### config.mk
export PLATFORM = asap7
export DESIGN_NAME = uparc_dst_pipe
export DESIGN_NICKNAME = d
export VERILOG_FILES = /design/src/rtl/uparc_dst_pipe_pkg.sv /design/src/rtl/uparc_ld_extract.sv /design/src/rtl/uparc_dst_pipe.sv
export SDC_FILE = /design/constraint.sdc
export NUM_CORES = 1
export LEC_CHECK = 0
export BUFFER_PORTS_ARGS = -buffer_cell BUFx2_ASAP7_75t_R
export CORE_AREA = 1 1 14.2 11.8
export CORNER = TC
export DETAILED_ROUTE_END_ITERATION = 7
export DIE_AREA = 0 0 15.2 12.8
export PLACE_DENSITY = 0.82
export SLEW_MARGIN = 15
export SYNTH_ARGS = -nofsm -noshare
export SYNTH_HDL_FRONTEND = slang
export SYNTH_SLANG_ARGS = --single-unit
### constraint.sdc
# times in ps, capacitances in fF
create_clock -name clk -period 340 [get_ports clk]
set_input_delay 51 -clock clk [delete_from_list [all_inputs] [get_ports clk]]
set_output_delay 51 -clock clk [all_outputs]
set_load 5 [all_outputs]
### src/rtl/uparc_dst_pipe_pkg.sv
// Shared definitions for the destination-result pipeline: load size codes,
// the p3 stage state encoding and the per-instruction load attribute record.
package uparc_dst_pipe_pkg;

   // Load size codes as presented on ex_ld_size (2'b11 behaves as a word)
   localparam logic [1:0] LDSZ_B = 2'b00;
   localparam logic [1:0] LDSZ_H = 2'b01;
   localparam logic [1:0] LDSZ_W = 2'b10;

   // Occupancy of the p3 (memory) stage
   typedef enum logic [1:0] {
      ST_EMPTY   = 2'd0,
      ST_READY   = 2'd1,
      ST_WAIT_LD = 2'd2
   } dst_state_e;

   // Load attributes that travel with an instruction from p2 into p3
   typedef struct packed {
      logic [1:0] size;
      logic       sign;
      logic [1:0] off;
   } ld_attr_t;

endpackage : uparc_dst_pipe_pkg

### src/rtl/uparc_ld_extract.sv
// Load lane extraction: picks the addressed byte/half out of a big-endian
// response word (offset 0 is the most significant byte) and zero- or
// sign-extends it to the register width. Purely combinational.
module uparc_ld_extract
   import uparc_dst_pipe_pkg::*;
#(
   parameter int REG_W = 32
) (
   input  logic [1:0]       size,
   input  logic             sign,
   input  logic [1:0]       off,
   input  logic [REG_W-1:0] word,
   output logic [REG_W-1:0] result
);

   logic [7:0]  byte_sel;
   logic [15:0] half_sel;

   function automatic logic [REG_W-1:0] ext_byte(input logic [7:0] b, input logic sx);
      return {{(REG_W-8){sx & b[7]}}, b};
   endfunction

   function automatic logic [REG_W-1:0] ext_half(input logic [15:0] h, input logic sx);
      return {{(REG_W-16){sx & h[15]}}, h};
   endfunction

   // Lane select on the address offset, then extend according to size
   always_comb begin
      byte_sel = '0;
      half_sel = '0;
      result   = word;
      case (off)
         2'd0:    byte_sel = word[REG_W-1  -: 8];
         2'd1:    byte_sel = word[REG_W-9  -: 8];
         2'd2:    byte_sel = word[REG_W-17 -: 8];
         default: byte_sel = word[REG_W-25 -: 8];
      endcase
      // off[0] is irrelevant for halfwords: only the upper or lower half is addressable
      half_sel = off[1] ? word[REG_W-17 -: 16] : word[REG_W-1 -: 16];
      case (size)
         LDSZ_B:  result = ext_byte(byte_sel, sign);
         LDSZ_H:  result = ext_half(half_sel, sign);
         default: result = word;
      endcase
   end

endmodule : uparc_ld_extract

### src/rtl/uparc_dst_pipe.sv
// Destination-result pipeline. Carries each instruction's destination register
// and result from execute (p2) through memory (p3) to the register-file write
// port, feeds the forwarding unit from both stages, completes loads from the
// load response channel and stalls the pipe while a load response is pending.
module uparc_dst_pipe
   import uparc_dst_pipe_pkg::*;
#(
   parameter int REGNO_W = 5,
   parameter int REG_W   = 32
) (
   input  logic               clk,
   input  logic               rst,
   input  logic               ex_valid,
   input  logic [REGNO_W-1:0] ex_rd,
   input  logic [REG_W-1:0]   ex_data,
   input  logic               ex_load,
   input  logic [1:0]         ex_ld_size,
   input  logic               ex_ld_sign,
   input  logic [1:0]         ex_ld_off,
   input  logic               core_stall,
   input  logic               flush,
   input  logic               ld_rsp_vld,
   input  logic [REG_W-1:0]   ld_rsp_data,
   output logic               ld_stall,
   output logic [REGNO_W-1:0] rd_p2,
   output logic [REG_W-1:0]   rd_data_p2,
   output logic               pend_mem_load_p2,
   output logic [REGNO_W-1:0] rd_p3,
   output logic [REG_W-1:0]   rd_data_p3,
   output logic               rf_we,
   output logic [REGNO_W-1:0] rf_wa,
   output logic [REG_W-1:0]   rf_wd,
   output logic               ld_spur
);

   logic               advance;

   // p2 (execute result) stage
   logic               vld_p2;
   logic [REGNO_W-1:0] rd_q_p2;
   logic [REG_W-1:0]   data_p2;
   logic               load_p2;
   ld_attr_t           attr_p2;

   // p3 (memory) stage
   dst_state_e         state_p3;
   logic [REGNO_W-1:0] rd_q_p3;
   logic [REG_W-1:0]   data_p3;
   ld_attr_t           attr_p3;
   logic [REG_W-1:0]   ld_result_p3;

   // Incoming load attributes, bundled for the p2 register
   ld_attr_t           ex_attr;

   assign ex_attr.size = ex_ld_size;
   assign ex_attr.sign = ex_ld_sign;
   assign ex_attr.off  = ex_ld_off;

   assign ld_stall = (state_p3 == ST_WAIT_LD);
   assign advance  = !core_stall && !ld_stall;

   // p2 capture: flush always leaves a bubble; otherwise load from execute on advance
   always_ff @(posedge clk or posedge rst) begin
      if (rst) begin
         vld_p2  <= 1'b0;
         rd_q_p2 <= '0;
         data_p2 <= '0;
         load_p2 <= 1'b0;
         attr_p2 <= '0;
      end else if (flush) begin
         vld_p2  <= 1'b0;
         rd_q_p2 <= '0;
         load_p2 <= 1'b0;
      end else if (advance) begin
         vld_p2  <= ex_valid;
         rd_q_p2 <= ex_valid ? ex_rd : '0;
         data_p2 <= ex_data;
         load_p2 <= ex_valid && ex_load;
         attr_p2 <= ex_attr;
      end
   end

   // ---- p2 / p3 boundary ----

   uparc_ld_extract #(
      .REG_W (REG_W)
   ) u_ld_extract (
      .size   (attr_p3.size),
      .sign   (attr_p3.sign),
      .off    (attr_p3.off),
      .word   (ld_rsp_data),
      .result (ld_result_p3)
   );

   // p3 FSM: take p2 on advance, or complete an outstanding load on its response
   always_ff @(posedge clk or posedge rst) begin
      if (rst) begin
         state_p3 <= ST_EMPTY;
         rd_q_p3  <= '0;
         data_p3  <= '0;
         attr_p3  <= '0;
      end else if (advance) begin
         rd_q_p3 <= rd_q_p2;
         data_p3 <= data_p2;
         attr_p3 <= attr_p2;
         if (!vld_p2)
            state_p3 <= ST_EMPTY;
         else if (load_p2 && (rd_q_p2 != '0))
            state_p3 <= ST_WAIT_LD;
         else
            state_p3 <= ST_READY;   // loads to r0 are dropped without waiting
      end else if ((state_p3 == ST_WAIT_LD) && ld_rsp_vld) begin
         data_p3  <= ld_result_p3;
         state_p3 <= ST_READY;
      end
   end

   // Flag a response that arrives when no load is waiting for it
   always_ff @(posedge clk or posedge rst) begin
      if (rst)
         ld_spur <= 1'b0;
      else
         ld_spur <= ld_rsp_vld && (state_p3 != ST_WAIT_LD);
   end

   // ---- p3 / register-file boundary ----

   assign rd_p2            = rd_q_p2;
   assign rd_data_p2       = data_p2;
   assign pend_mem_load_p2 = load_p2;
   // Only a completed p3 result is visible to forwarding and to the write port
   assign rd_p3            = (state_p3 == ST_READY) ? rd_q_p3 : '0;
   assign rd_data_p3       = data_p3;
   assign rf_we            = advance && (state_p3 == ST_READY) && (rd_q_p3 != '0);
   assign rf_wa            = rd_p3;
   assign rf_wd            = data_p3;

endmodule : uparc_dst_pipe

==> results of run 1 <==
==> registers in the layout, indices dropped and copies added, names as in the netlist <==
name,cells
ld_spur,1
rd_p2,5
attr_p3,5
rd_q_p3,5
rd_data_p2,32
vld_p2,1
pend_mem_load_p2,1
rd_data_p3,32
state_p3,2
attr_p2,5
==> through the flow <==
step                util [%]  std cells  cell area (sq um)
finish                  64.5        826               89.1
global route            64.5        826               89.1
CTS                     64.5        826               89.1
detailed placement      63.3        811               87.5
global placement        63.3        811               87.5
floorplan                  -        593               74.8
==> cell usage in the layout, fill, tap and decap left out, types with 9 or more instances in the layout <==
| cell type | synthesis | routed |
|---|---|---|
| NAND2x1 | 19 | 19 |
| INVx1 | 81 | 80 |
| AO21x1 | 22 | 21 |
| BUFx2 | 61 | 197 |
| OA21x2 | 56 | 56 |
| AND2x2 | 35 | 35 |
| OA222x2 | 25 | 25 |
| BUFx4 | 0 | 9 |
| TIEHIx1 | 1 | 89 |
| OR3x1 | 41 | 41 |
| DFFASRHQNx1 | 89 | 89 |
| BUFx3 | 5 | 10 |
==> critical path, cell delays in order (launching register included) <==
cell and delay, ps:
DFFASRHQNx1 74, INVx1 25, NAND2x1 31, OR3x1 37, INVx1 9, BUFx2 27
==> final timing paths <==
| check | startpoint | end | slack (ps) | depth (start not counted) |
|---|---|---|---|---|
| worst max-delay path | state_p3[0] | rf_we | 21 | 5 |
| min in group asynchronous | rst | pend_mem_load_p2 | 9 | 2 |
| worst min register to register | rd_data_p3[6] | rd_data_p3[6] | 60 | 1 |
| max in group asynchronous | rst | rd_data_p2[9] | 226 | 3 |
| worst min-delay path | ex_ld_size[1] | attr_p2[4] | 6 | 2 |
| worst max register to register | state_p3[1] | rd_data_p3[28] | 48 | 5 |
==> power groups by stage <==
stage               Sequential (W)  Clock (W)  Combinational [W]
finish                    0.000338   0.000175           0.000366
global route              0.000340   0.000187           0.000381
CTS                       0.000338   0.000176           0.000367
detailed placement        0.000346          0           0.000366
global placement          0.000345          0           0.000363
floorplan                 0.000341          0           0.000290
==> cells in the mapped netlist (2+ instances only) <==
library cell and number:
OR3x1 41, OA211x2 8, BUFx3 5, AO22x1 8, BUFx6f 2, DFFASRHQNx1 89, AO32x1 8, AO221x1 3
AOI21x1 3, OA22x2 8, OA21x2 56, AO21x1 22, NAND2x1 19, AND3x1 4, AND2x2 35, OA222x2 25
AOI22x1 6, BUFx2 61, INVx1 81, NOR2x1 8, OR2x2 3
==> layout make-up <==
type	instances	area share, %
inverter	83	4.21
multi-input combinational	264	31.8
tap	78	2.55
clock buffer	13	1.59
clock inverter	2	0.180
tie	89	4.37
timing repair buffer	208	17.4
sequential	89	37.9
==> cell families after synthesis <==
| logic type | after synthesis | share of synthesized area (%) |
|---|---|---|
| flip-flops | 89 | 47.5 |
| buffers and inverters | 151 | 12.5 |
| AO/OA/AOI/OAI | 151 | 25.8 |
| other | 1 | 0.0616 |
| AND/OR/NAND/NOR | 113 | 14.1 |
==> layer usage <==
metal	global-route usage, %	share of wire, %	up-vias
M1	-	-	2084
M2	25.1	34	3074
M3	20.2	45	519
M4	4.66	15	112
M5	4.69	6.4	0
M6	0	0	0
M7	0	0	-
==> metrics.txt, run 1 <==
Multi-input gate area roughly 28 sq um; Worst Slack Setup Final approximately 21 ps; Post-CTS Setup Inserts 0; DR WL M4 257 um; async set-reset flop share out of synthesis 100%; Vias slightly below 6000; Hold Vio Cnt, Final 0; RSZ-0062 raised after global routing no; Max Root-Sink Buffers 2; die width approximately 15 um; worst vdd ir 2870 uV; Area Growth Syn to Fin 25.5%; largest net degree at the start of global routing 48; Unique masters post-synth 31; CP endpoint kind output pin; drc violations 0; status finished clean; Pint around 0.00054 W; Leak approximately 62 nW; gp weighted congestion 0.619; logic gate share of total power approximately two fifths; switching share of power ~40%; Post-Syn Instances 505; CP max FO 6; Seq. cell area 33.7 sq um; mapped cell area 71.0 sq um; crit share post-route around 94%; Fmax achieved around 3100 MHz; worst hold margin between 6 and 7 ps; area leader, netlist DFFASRHQNx1; power per cell area between 9000 and 10000 nW/um^2; Vias/cell about 7; Tightest Pin Transition 142 ps; n_diodes 0; post-synthesis sequential area ratio 47.5%; Final TNS setup 0 ps; # fillers roughly 740; DIE AREA about 190 sq um; total number of yosys warnings 1; data arrival time of the critical path 268 ps; first-pass GRT wire length between 2 and 3 mm; Slew headroom 55.5%; 1st-iter DRT viols about 170; starting density of the core between 50% and 60%; post-synth top area share 47.5%; Critical Path Source Type flip-flop; fraction of layout cells with a size suffix above 1 ~50%; pre-CTS WS 53.7 ps; row count 39; Detailed Route WL around 1.8 mm; Pre-antenna DRT Iters 4; I/O pin count about 200; Worst EP required between 200 and 300 ps; vias in the first global route between 5000 and 6000; hold buffer count at cts 0; clock latency on the worst-skew pair roughly 65 ps; M2 WL 596 um; TritonCTS clock tree built; gr usage total a little over a tenth; IO buf count roughly 200; # clock sinks about 90; max-cap violations 0; Final #Nets slightly above 800; Post-DRT Antenna Nets 0; clock network power share between 10% and 20%; clock buffer count from CTS 9; grt ovf 0; synthesized area per cell about 0.14 sq um; Main synth FF type DFFASRHQNx1; clock slew at reported path FFs roughly 24 ps; CTS Root Cell BUFx4; Synth Register Bits 89; fin crit period between 300 and 400 ps; post_cts resized 0; H-Tree Depth 3; net switching power ~0.00034 W; M3 WL a little under 800 um; wire per inst 2.12 um; Core Area roughly 140 sq um; critical path class reg -> out; Die H between 10 and 15 um; Max Transition Viols Final 0; total chip power slightly below 0.0009 W; Final setup violation count 0; largest cells by area after synthesis DFFASRHQNx1, OA21x2, BUFx2; Worst Hold Class in -> reg; post-DP HPWL 1.39 mm; Fin Clk Skew slightly below 4 ps; sequential share of power between 30% and 40%
No activity file was read; power rests on OpenSTA's default activity.
==> run 2: changes to the inputs <==
--- a/config.mk
+++ b/config.mk
@@ -6,12 +6,14 @@
 export NUM_CORES = 1
 export LEC_CHECK = 0
 export BUFFER_PORTS_ARGS = -buffer_cell BUFx2_ASAP7_75t_R
-export CORE_AREA = 1 1 14.2 11.8
+export CELL_PAD_IN_SITES_DETAIL_PLACEMENT = 1
+export CELL_PAD_IN_SITES_GLOBAL_PLACEMENT = 2
+export CORE_AREA = 1 1 17.8 14.7
 export CORNER = TC
 export DETAILED_ROUTE_END_ITERATION = 7
-export DIE_AREA = 0 0 15.2 12.8
-export PLACE_DENSITY = 0.82
-export SLEW_MARGIN = 15
+export DIE_AREA = 0 0 18.8 15.7
+export PLACE_DENSITY_LB_ADDON = 0.1
+export SLEW_MARGIN = 25
 export SYNTH_ARGS = -nofsm -noshare
 export SYNTH_HDL_FRONTEND = slang
 export SYNTH_SLANG_ARGS = --single-unit
==> metrics.txt, run 2 (synthesis results as in run 1) <==
status finished clean; post-DP HPWL between 1.5 and 2 mm; Worst EP required a little under 300 ps; CP endpoint kind output pin; dpl cells ~830; largest net degree at the start of global routing 45; power per cell area roughly 10000 nW/um^2; Area Growth Syn to Fin 27.8%; CP max FO 6; Detailed Route WL roughly 2.1 mm; logic gate share of total power between 40% and 50%; fin crit period ~320 ps; TritonCTS clock tree built; Max Transition Viols Final 0; vias in the first global route 5546; clock latency on the worst-skew pair about 67 ps; net switching power about 0.00036 W; gr usage total ~8.7%; Fmax achieved about 3100 MHz; crit share post-route approximately 94%; Die H about 16 um; Pre-antenna DRT Iters 4; critical path class reg -> out; 1st-iter DRT viols between 100 and 150; Final setup violation count 0; # fillers around 1500; clock slew at reported path FFs ~27 ps; drc violations 0; die width about 19 um; fraction of layout cells with a size suffix above 1 around 49%; gp weighted congestion 0.561; n_diodes 0; I/O pin count approximately 200; Final #Nets 836; GR peak layer M2; Hold Vio Cnt, Final 0; total chip power 0.000907 W; M2 GRT Util 21.0%; data arrival time of the critical path approximately 270 ps; worst vdd ir slightly above 3000 uV; clock buffer count from CTS 9; switching share of power around 40%; Tightest Pin Transition around 150 ps; # clock sinks just under 90; Layout Cells excl Fill 860; CTS Root Cell BUFx4; Critical Path Source Type flip-flop; Fin Clk Skew around 4.6 ps; IO buf count roughly 200; clock network power share 21.8%; first-pass GRT wire length 3.14 mm; grt ovf 0; Post-DRT Antenna Nets 0; DIE AREA ~300 sq um; Pint 0.000552 W; RSZ-0062 raised after global routing no; Final TNS setup 0 ps; Core Area ~230 sq um; commonest non-fill, non-tap cell in the layout BUFx2; Vias around 5900; M4 GRT Util 2.99%; grt M3 use between 15 and 20%; Post-CTS Setup Inserts 0; starting density of the core 31.4%; most frequent cells in the layout BUFx2, DFFASRHQNx1, TIEHIx1; wire per inst between 2 and 2.5 um; Max Root-Sink Buffers 2; Slew headroom 52.9%; Vias/cell about 6.9; sequential share of power about 37%; max-cap violations 0; Leak roughly 63 nW; Worst Hold Class in -> reg; H-Tree Depth 3; row count 50
[run 2: power groups by stage]
| stage | sequential [W] | clock [W] | combinational, W |
|---|---|---|---|
| global route | 0.000339 | 0.000212 | 0.000389 |
| finish | 0.000337 | 0.000197 | 0.000372 |
| floorplan | 0.000341 | 0 | 0.000290 |
| detailed placement | 0.000346 | 0 | 0.000373 |
| global placement | 0.000345 | 0 | 0.000370 |
| CTS | 0.000337 | 0.000202 | 0.000374 |
[run 2: path summary, 6_finish.rpt]
kind | start | cells after the start | slack [ps] | end
max reg2reg | attr_p3[1] | 5 | 47 | rd_data_p3[16]
min reg2reg | rd_data_p3[6] | 1 | 57 | rd_data_p3[6]
max in group asynchronous | rst | 4 | 232 | rd_data_p3[3]
min | ld_rsp_vld | 3 | 5 | ld_spur
max | state_p3[0] | 5 | 22 | rf_we
min in group asynchronous | rst | 3 | 15 | rd_data_p2[26]
[run 2: repair_timing]
action                                 CTS  global route
gates resized for setup                  0             0
hold buffers                             1             9
endpoints found under the hold margin    3             9
[run 2: metal layers]
| metal | vias to the layer above | routed length, um | part of all wire, % |
|---|---|---|---|
| M4 | 120 | 191 | 9.0 |
| M6 | 0 | 0 | 0 |
| M2 | 3329 | 884 | 41 |
| M5 | 0 | 121 | 5.7 |
| M1 | 2107 | - | - |
| M3 | 385 | 934 | 44 |
| M7 | - | 0 | 0 |
[run 2: layout make-up]
class	count	area, sq um	area share (%)
Clock inverter	3	0.248	0.273
Inverter	83	3.75	4.13
Multi-Input combinational cell	264	28.3	31.2
Sequential cell	89	33.7	37.2
Clock buffer	13	1.57	1.74
Tie cell	89	3.89	4.29
Timing Repair Buffer	219	16.3	18.0
Tap cell	100	2.92	3.21
[run 2: worst max-delay path: stages, from the launching register on]
cell and delay (ps):
DFFASRHQNx1 74, INVx1 24, NAND2x1 30, OR3x1 37
INVx1 9, BUFx2 27
[run 2: per-stage QoR]
step / hold WS [ps] / util (%) / setup slack [ps] / cell area, sq um
floorplan: 55.1 / - / 54.8 / 74.8
global placement: 57.9 / 39.0 / 50.5 / 88.2
detailed placement: 58.1 / 39.0 / 49.3 / 88.2
CTS: 0.935 / 39.8 / 18.7 / 90.0
global route: 0.576 / 40.1 / 7.97 / 90.7
finish: 4.80 / 40.1 / 21.7 / 90.7
